$ cat src/rtl/enc_snapshot_pkg.sv
`default_nettype none
// ============================================================================
// enc_snapshot_pkg : encoder register map constants and snapshot FSM encoding
// Revision: 1.0
// ============================================================================
package enc_snapshot_pkg;

    localparam logic [3:0] ADDR_MAIN     = 4'h0;
    localparam logic [3:0] OFF_ENC_DATA  = 4'h2;
    localparam logic [3:0] OFF_PER_DATA  = 4'h3;
    localparam logic [3:0] OFF_FREQ_DATA = 4'h4;
    localparam logic [3:0] OFF_SNAP_TS   = 4'd12;
    localparam logic [3:0] OFF_SNAP_STAT = 4'd15;

    localparam logic [1:0] ST_IDLE = 2'd0;
    localparam logic [1:0] ST_RUN  = 2'd1;
    localparam logic [1:0] ST_SWAP = 2'd2;

    // Register offset of the word-in-channel slot: quad, period, freq.
    function automatic logic [3:0] word_off(input logic [1:0] sel);
        case (sel)
            2'd0:    word_off = OFF_ENC_DATA;
            2'd1:    word_off = OFF_PER_DATA;
            default: word_off = OFF_FREQ_DATA;
        endcase
    endfunction

endpackage
`default_nettype wire

$ cat src/rtl/enc_snapshot_if.sv
`default_nettype none
// ============================================================================
// enc_snapshot_if : snapshot control, encoder read port and host read port
// Revision: 1.0
// ============================================================================
interface enc_snapshot_if;
    logic        snap_req;
    logic        clr_overrun;
    logic [15:0] enc_raddr;
    logic [31:0] enc_rdata;
    logic [3:0]  buf_raddr;
    logic [31:0] buf_rdata;
    logic        snap_busy;
    logic        snap_done;
    logic [7:0]  snap_seq;
    logic        overrun;

    modport slave (
        input  snap_req, clr_overrun, enc_rdata, buf_raddr,
        output enc_raddr, buf_rdata, snap_busy, snap_done, snap_seq, overrun
    );

    modport master (
        output snap_req, clr_overrun, enc_rdata, buf_raddr,
        input  enc_raddr, buf_rdata, snap_busy, snap_done, snap_seq, overrun
    );
endinterface
`default_nettype wire

$ cat src/rtl/enc_snapshot_bank.sv
`default_nettype none
// ============================================================================
// enc_snapshot_bank : 16x32 register array, one write port, registered read
// Revision: 1.0
// ============================================================================
module enc_snapshot_bank (
    input  logic        sysclk,
    input  logic        reset,
    input  logic        we,
    input  logic [3:0]  waddr,
    input  logic [31:0] wdata,
    input  logic [3:0]  raddr,
    output logic [31:0] rdata
);
    logic [31:0] mem_q [16];
    logic [31:0] rdata_q, rdata_d;

    always_comb begin
        rdata_d = mem_q[raddr];
    end

    always_ff @(posedge sysclk or posedge reset) begin
        if (reset) begin
            for (int i = 0; i < 16; i++) begin
                mem_q[i] <= 32'h0;
            end
            rdata_q <= 32'h0;
        end else begin
            if (we) begin
                mem_q[waddr] <= wdata;
            end
            rdata_q <= rdata_d;
        end
    end

    assign rdata = rdata_q;
endmodule
`default_nettype wire

$ cat src/rtl/enc_snapshot.sv
`default_nettype none
// ============================================================================
// enc_snapshot : double-buffered coherent capture of all encoder channels
// Revision: 1.0
// ============================================================================
module enc_snapshot
    import enc_snapshot_pkg::*;
#(
    parameter int NUM_CH = 4,
    parameter int WPC    = 3
) (
    input  logic          sysclk,
    input  logic          reset,
    enc_snapshot_if.slave bus
);
    localparam int         NWORDS   = NUM_CH * WPC;
    localparam logic [3:0] IDX_LAST = 4'(NWORDS - 1);

    logic [1:0]  state_q, state_d;
    logic [3:0]  idx_q, idx_d;
    logic [31:0] tick_q, tick_d;
    logic [31:0] ts_q, ts_d;
    logic        active_q, active_d;
    logic [7:0]  seq_q, seq_d;
    logic        ovr_q, ovr_d;
    logic        sel_q, sel_d;
    logic        is_stat_q, is_stat_d;
    logic [31:0] stat_q, stat_d;

    logic        busy;
    logic [3:0]  ch;
    logic [3:0]  off;
    logic        wr_en;
    logic [3:0]  wr_addr;
    logic [31:0] wr_data;
    logic [31:0] bank_rdata [2];

    assign busy = (state_q != ST_IDLE);
    assign ch   = 4'(int'(idx_q) / WPC + 1);
    assign off  = word_off(2'(int'(idx_q) % WPC));

    // Captures always land in the bank the host is not reading.
    assign wr_en   = (state_q == ST_RUN) || (state_q == ST_SWAP);
    assign wr_addr = (state_q == ST_SWAP) ? OFF_SNAP_TS : idx_q;
    assign wr_data = (state_q == ST_SWAP) ? ts_q : bus.enc_rdata;

    for (genvar b = 0; b < 2; b++) begin : g_bank
        enc_snapshot_bank u_bank (
            .sysclk (sysclk),
            .reset  (reset),
            .we     (wr_en && (active_q != 1'(b))),
            .waddr  (wr_addr),
            .wdata  (wr_data),
            .raddr  (bus.buf_raddr),
            .rdata  (bank_rdata[b])
        );
    end

    always_comb begin
        state_d   = state_q;
        idx_d     = idx_q;
        ts_d      = ts_q;
        active_d  = active_q;
        seq_d     = seq_q;
        tick_d    = tick_q + 32'd1;
        sel_d     = active_q;
        is_stat_d = (bus.buf_raddr == OFF_SNAP_STAT);
        stat_d    = {seq_q, 22'd0, busy, ovr_q};

        case (state_q)
            ST_IDLE: begin
                idx_d = 4'd0;
                ts_d  = tick_q;
                if (bus.snap_req) begin
                    state_d = ST_RUN;
                end
            end
            ST_RUN: begin
                idx_d = idx_q + 4'd1;
                if (idx_q == IDX_LAST) begin
                    state_d = ST_SWAP;
                end
            end
            ST_SWAP: begin
                active_d = ~active_q;
                seq_d    = seq_q + 8'd1;
                state_d  = ST_IDLE;
            end
            default: state_d = ST_IDLE;
        endcase

        // A request that cannot be taken is lost; setting beats clearing.
        if (bus.snap_req && busy) begin
            ovr_d = 1'b1;
        end else if (bus.clr_overrun) begin
            ovr_d = 1'b0;
        end else begin
            ovr_d = ovr_q;
        end
    end

    always_ff @(posedge sysclk or posedge reset) begin
        if (reset) begin
            state_q   <= ST_IDLE;
            idx_q     <= 4'd0;
            tick_q    <= 32'd0;
            ts_q      <= 32'd0;
            active_q  <= 1'b0;
            seq_q     <= 8'd0;
            ovr_q     <= 1'b0;
            sel_q     <= 1'b0;
            is_stat_q <= 1'b0;
            stat_q    <= 32'd0;
        end else begin
            state_q   <= state_d;
            idx_q     <= idx_d;
            tick_q    <= tick_d;
            ts_q      <= ts_d;
            active_q  <= active_d;
            seq_q     <= seq_d;
            ovr_q     <= ovr_d;
            sel_q     <= sel_d;
            is_stat_q <= is_stat_d;
            stat_q    <= stat_d;
        end
    end

    assign bus.enc_raddr = (state_q == ST_RUN) ? {ADDR_MAIN, 4'h0, ch, off} : 16'h0000;
    assign bus.buf_rdata = is_stat_q ? stat_q : bank_rdata[sel_q];
    assign bus.snap_busy = busy;
    assign bus.snap_done = (state_q == ST_SWAP);
    assign bus.snap_seq  = seq_q;
    assign bus.overrun   = ovr_q;
endmodule
`default_nettype wire

$ cat src/flat_wrapper.sv
// flat-port wrapper written by rule: the top's interface ports become plain ports
module enc_snapshot_flat import enc_snapshot_pkg::*;
#(
    parameter int NUM_CH = 4,
    parameter int WPC    = 3
)
  (sysclk, reset, bus_snap_req, bus_clr_overrun, bus_enc_rdata, bus_buf_raddr, bus_enc_raddr, bus_buf_rdata, bus_snap_busy, bus_snap_done, bus_snap_seq, bus_overrun);
  enc_snapshot_if bus_i ();
  input  logic sysclk;
  input  logic reset;
  input wire logic [$bits(bus_i.snap_req)-1:0] bus_snap_req;
  input wire logic [$bits(bus_i.clr_overrun)-1:0] bus_clr_overrun;
  input wire logic [$bits(bus_i.enc_rdata)-1:0] bus_enc_rdata;
  input wire logic [$bits(bus_i.buf_raddr)-1:0] bus_buf_raddr;
  output wire logic [$bits(bus_i.enc_raddr)-1:0] bus_enc_raddr;
  output wire logic [$bits(bus_i.buf_rdata)-1:0] bus_buf_rdata;
  output wire logic [$bits(bus_i.snap_busy)-1:0] bus_snap_busy;
  output wire logic [$bits(bus_i.snap_done)-1:0] bus_snap_done;
  output wire logic [$bits(bus_i.snap_seq)-1:0] bus_snap_seq;
  output wire logic [$bits(bus_i.overrun)-1:0] bus_overrun;
  assign bus_i.snap_req = bus_snap_req;
  assign bus_i.clr_overrun = bus_clr_overrun;
  assign bus_i.enc_rdata = bus_enc_rdata;
  assign bus_i.buf_raddr = bus_buf_raddr;
  assign bus_enc_raddr = bus_i.enc_raddr;
  assign bus_buf_rdata = bus_i.buf_rdata;
  assign bus_snap_busy = bus_i.snap_busy;
  assign bus_snap_done = bus_i.snap_done;
  assign bus_snap_seq = bus_i.snap_seq;
  assign bus_overrun = bus_i.overrun;
  enc_snapshot #(.NUM_CH(NUM_CH), .WPC(WPC)) u_core (.sysclk(sysclk), .reset(reset), .bus(bus_i));
endmodule
$ cat config.mk
export PLATFORM = asap7
export DESIGN_NAME = enc_snapshot_flat
export DESIGN_NICKNAME = d
export VERILOG_FILES = /design/src/rtl/enc_snapshot_pkg.sv /design/src/rtl/enc_snapshot_if.sv /design/src/rtl/enc_snapshot_bank.sv /design/src/rtl/enc_snapshot.sv /design/src/flat_wrapper.sv
export SDC_FILE = /design/constraint.sdc
export NUM_CORES = 2
export LEC_CHECK = 0
export BUFFER_PORTS_ARGS = -buffer_cell BUFx2_ASAP7_75t_R
export CORE_MARGIN = 1
export CORE_UTILIZATION = 35
export CORNER = BC
export CTS_CLUSTER_DIAMETER = 40
export DETAILED_ROUTE_END_ITERATION = 8
export PLACE_DENSITY = 0.58
export SYNTH_ARGS = -nofsm -noshare
export SYNTH_HDL_FRONTEND = slang
export SYNTH_SLANG_ARGS = --single-unit
$ cat constraint.sdc
# times in ps, capacitances in fF
create_clock -name sysclk -period 2600 [get_ports sysclk]
set_input_delay 130 -clock sysclk [delete_from_list [all_inputs] [get_ports sysclk]]
set_output_delay 130 -clock sysclk [all_outputs]
set_load 5 [all_outputs]
# Word-level counts from Yosys, hierarchy flattened
# Index checks and enable logic that the tools add are counted.
[totals]
register_bits = 1180
inputBits = 40
[op_classes]
n_addsub = 4
div = 2
order_cmp = 4
n_eq_ne = 7
mux = 24
n_bitwise = 4
n_reduce_logical = 11
[ops]
columns = ["op", "count"]
rows = [
  ["$bwmux W512", 2],
  ["$mux W32", 10],
  ["$bmux W32 S4", 2],
  ["$demux W32 S4", 1],
  ["$add A32 B1 Y32 const B", 1],
  ["$div A5 B3 Y32 const B", 1],
  ["$mod A5 B3 Y32 const B", 1],
  ["$ge A5 B5 Y1 const B", 2],
  ["$not A4 Y5", 2],
  ["$add A8 B1 Y8 const B", 1],
  ["$eq A4 B4 Y1 const B", 2],
  ["$mux W8", 1],
  ["$pmux W4 S2", 1],
  ["$pmux W3 S2", 1],
  ["$reduce_bool A2 Y1", 3],
  ["$lt A5 B1 Y1 const B", 1],
  ["$add A4 B1 Y4 const B", 1],
  ["$add A4 B2 Y4 const B", 1],
  ["$eq A2 B1 Y1 const B", 2],
  ["$logic_and A1 B1 Y1", 4],
  ["$logic_not A2 Y1", 2],
  ["$mux W2", 2],
  ["$mux W4", 1],
  ["$pmux W2 S2", 1],
  ["other kinds (9)", 10],
]

# Longest topological paths before layout
[depth]
ltp_word = 8
ltp_mapped = 10
mapped_depth_nobuf = 6

# Hierarchy
# Synthesis repeated with hierarchy kept, for this count alone.
[hier_totals]
hier_cells = 6009
area_unflattened_um2 = 886.056
[modules_own_cells]
columns = ["mod", "instances", "cells_per_inst", "area_each_um2", "seq_area_each_um2"]
rows = [
  ["enc_snapshot_bank", 2, 2740, 405.193, 206.220],
  ["enc_snapshot", 1, 529, 75.670, 34.875],
]

# Least setup slack after synthesis
# OpenSTA, ideal clock, no wires.
[synth_timing]
path_type = "reg2out"
startpoint = "reg u_core.idx_q[2]"
endpoint = "out bus_enc_raddr[1]"
arrival_time_ps = 175.2
slack_ps = 2294.8
stages_incl_launch_ff = 7
cell_sequence = "DFFASRHQNx1 INVx1 BUFx2 OR3x1 OA211x2 AO21x1 AND2x2"
[synth_between]
elab_chain_cells = 4
[synth_lines]
columns = ["item", "line", "text"]
rows = [
  ["start, declared", "enc_snapshot.sv:20", "logic [3:0] idx_q, idx_d;"],
  ["start signal, assigned", "enc_snapshot.sv:116", "idx_q <= idx_d;"],
  ["$mod A5 B3 Y32 *", "enc_snapshot.sv:40", "assign off = word_off(2'(int'(idx_q) % WPC));"],
  ["$eq A2 B1 Y1 / $logic_not A2 Y1 (equally long branches)", "enc_snapshot_pkg.sv:21", "case (sel)"],
  ["$pmux W3 S2 *", "enc_snapshot_pkg.sv:21", ""],
  ["$mux W8 *", "enc_snapshot.sv:128", "assign bus.enc_raddr = (state_q == ST_RUN) ? {ADDR_MAIN, 4'h0, ch, off} : 16'h0000;"],
  ["end, declared", "flat_wrapper.sv:15", "output wire logic [$bits(bus_i.enc_raddr)-1:0] bus_enc_raddr;"],
]
# Every way passes the cells marked *; elsewhere a longest branch is shown, timed or not.

==> results.toml <==
[synthesis]
synth_top_area_share_pct = 49.9
ys_top_cells_by_count = "NAND2x1 (1233), DFFASRHQNx1 (1180), OA21x2 (1102)"
async_flop_share_pct = 100
synthXorXnorAreaFrac_pct = 0.519
ys_top_cells_by_area = "DFFASRHQNx1 (50%), OA21x2 (13%), NAND2x1 (12%), OA211x2 (6.2%), AO21x1 (4.6%)"
ys_warn_count = 1
postSynthAreaPerCell_sq_um = 0.144
yosysSeqAreaShare_pct = 49.9
synth_comb_area_leader = "compound AO/OA/AOI/OAI gates"
synth_top_area_cell = "DFFASRHQNx1"
synth_area_sq_um = 896
synth_cell_type_count = 33
ys.flop_type = "DFFASRHQNx1"
syn_inst = 6211
post-synth-top-count-cell = "NAND2x1"
synth-simple-area-share_pct = 17.0
synth-adder-area-share_pct = 0.0146
synth_compound_area_share_pct = 24.8
ys_ff_latch = 1180

[worst_setup_path]
critPathLaunchType = "input pin"
cp-end-kind = "async pin"
crit_type = "in -> async"
critPathMaxFanout = 106
cp.arrival_ps = 664
worst_ep_required_time_ps = 2693

[timing]
rsz0062_at_grt = "no"
setup_ws_ps = 2029
min_period_ps = 571
skew_ps = 11.6
finalSetupTns_ps = 0
period_share_pct = 22.0
slew_headroom_pct = -4.26
setup_viol = 0
worstMarginPinSlew_ps = 334
finalHoldViolations = 0
fmax_mhz = 1750
final_max_slew_viol_count = 45

[placement]
pre_cts_ws_ps = 2004
hpwlAfterDp_um = 13900
portBuffers = 88
place.gp.congestion = 0.566

[route]
wl_m2_um = 9260
drt-vias-per-instance = 8.25
wl_um = 24200
route.detailed.drc = 0
avgRoutedWirePerCell_um = 3.15
wl_m4_um = 2350
firstDrtPassIters = 4
drt_iter0_markers = 1707
dr_wl_m3_um = 12200
vias = 63300
ant_nets = 0

[clock_network]
cts-buffers-inserted = 67
hold_buffers = 0
clockBufferDepth = 3
post-cts-setup-buffer-count = 0
cts.sinks = 1180
cts_root_buf = "BUFx16f"
clock_latency_ps = 84
cts_resized = 0
htreeDepth = 3
path_clk_slew_ps = 12
cts_tree = "done"

[min_path]
hp-class = "reg -> reg"

[floorplanning]
core-area_sq_mm = 0.00255
die_h_um = 52.6
ios = 99
die_x_um = 52.6
initial_core_util_pct = 35.1
num_rows = 187
fp.dieArea_sq_mm = 0.00277

[layout]
drive_gt1_share_pct = 28.9
fill_cells = 12100
synthToLayoutAreaGrowth_pct = 8.60
num_antenna_cells = 0
regArea_sq_um = 447
multi_input_area_sq_um = 379
fin_nets = 7098
final_util_pct = 38.1

[status]
status = "complete, but fails checks"
failed_checks = "max-slew violations"

[grt]
grtUsageTotal_pct = 10.2
grt_overflow = 0
grt_pass1_vias = 53900
grt_max_degree = 133
grt_pass1_wl_um = 34900

[pwr]
p_per_area_mw_per_mm2 = 3230
cellLeakagePower_nw = 464
peakVddDrop_v = 0.00133
total_power_mw = 3.14

[job]
cap_viol_max_count = 0
==> final timing paths <==
kind / to / slack, ps / cells after the start / start
worst max-delay path: u_core.ts_q[2] / 2029 / 7 / reset
worst max register to register: u_core.g_bank[0].u_bank.mem_q[333] / 2089 / 8 / u_core.state_q[1]
min in group asynchronous: u_core.g_bank[0].u_bank.mem_q[484] / 78 / 2 / reset
max in group sysclk: u_core.g_bank[0].u_bank.rdata[26] / 2047 / 8 / bus_buf_raddr[1]
worst min register to register: u_core.stat_q[0] / 38 / 1 / u_core.bus.overrun
worst min-delay path: u_core.stat_q[0] / 38 / 1 / u_core.bus.overrun
==> kinds of logic after synthesis <==
| logic type | Yosys count |
|---|---|
| flops | 1180 |
| simple gates | 1728 |
| other cells | 2 |
| compound gates | 2156 |
| fa+ha+maj | 1 |
| buf+inv | 1115 |
| xor+xnor | 29 |
==> per-stage QoR <==
step,hold WS [ps],cells,area (sq um)
2_1_floorplan,39.6,7399,948
3_3_place_gp,40.4,7552,935
3_5_place_dp,40.0,7552,935
4_1_cts,36.6,7674,973
5_1_grt,42.1,7674,973
6_report,37.7,7674,973
==> state kept, by name, summed over array words and instances (netlist names), 2 cells and up <==
name	flops
u_core.idx_q	4
u_core.ts_q	32
u_core.tick_q	32
u_core.state_q	2
u_core.g_bank.u_bank.mem_q	1024
u_core.bus.snap_seq	8
u_core.stat_q	10
u_core.g_bank.u_bank.rdata	64
==> where the power goes <==
part           switching [mW]  internal [mW]
combinational           0.568          0.659
clock                   0.254          0.425
sequential              0.202           1.04
==> layout by cell type (no fill, tap or decap), drive strengths merged, types with 76 or more instances in the layout <==
master / n
NAND2: 1243
AO21: 467
INV: 515
DFFASRHQN: 1180
BUF: 312
OR3: 215
OA211: 478
AND2: 76
OA21: 1102
TIEHI: 1180
AND3: 100
==> critical path, stage by stage <==
cell    delay (ps)
BUFx2           13
INVx3           19
BUFx6f          45
BUFx6f          71
BUFx3           66
BUFx3           72
BUFx3           60
==> layout make-up <==
cell class                 instances  share of cell area (%)
sequential                      1180                    46.0
multi-input combinational       3914                    39.0
tie                             1190                    5.35
clock buffer                     114                    3.84
inverter                         507                    2.29
timing repair buffer             198                    1.78
tap                              563                    1.69
clock inverter                     8                  0.0659
==> layer usage <==
metal	GRT usage [%]	up-vias	part of all wire [%]
M1	-	21100	-
M2	24.8	37800	38
M3	21.5	4117	51
M4	1.94	266	9.7
M5	1.25	8	1.4
M6	0	0	0.0041
M7	0	-	0
(Power assumes the default switching activity.)
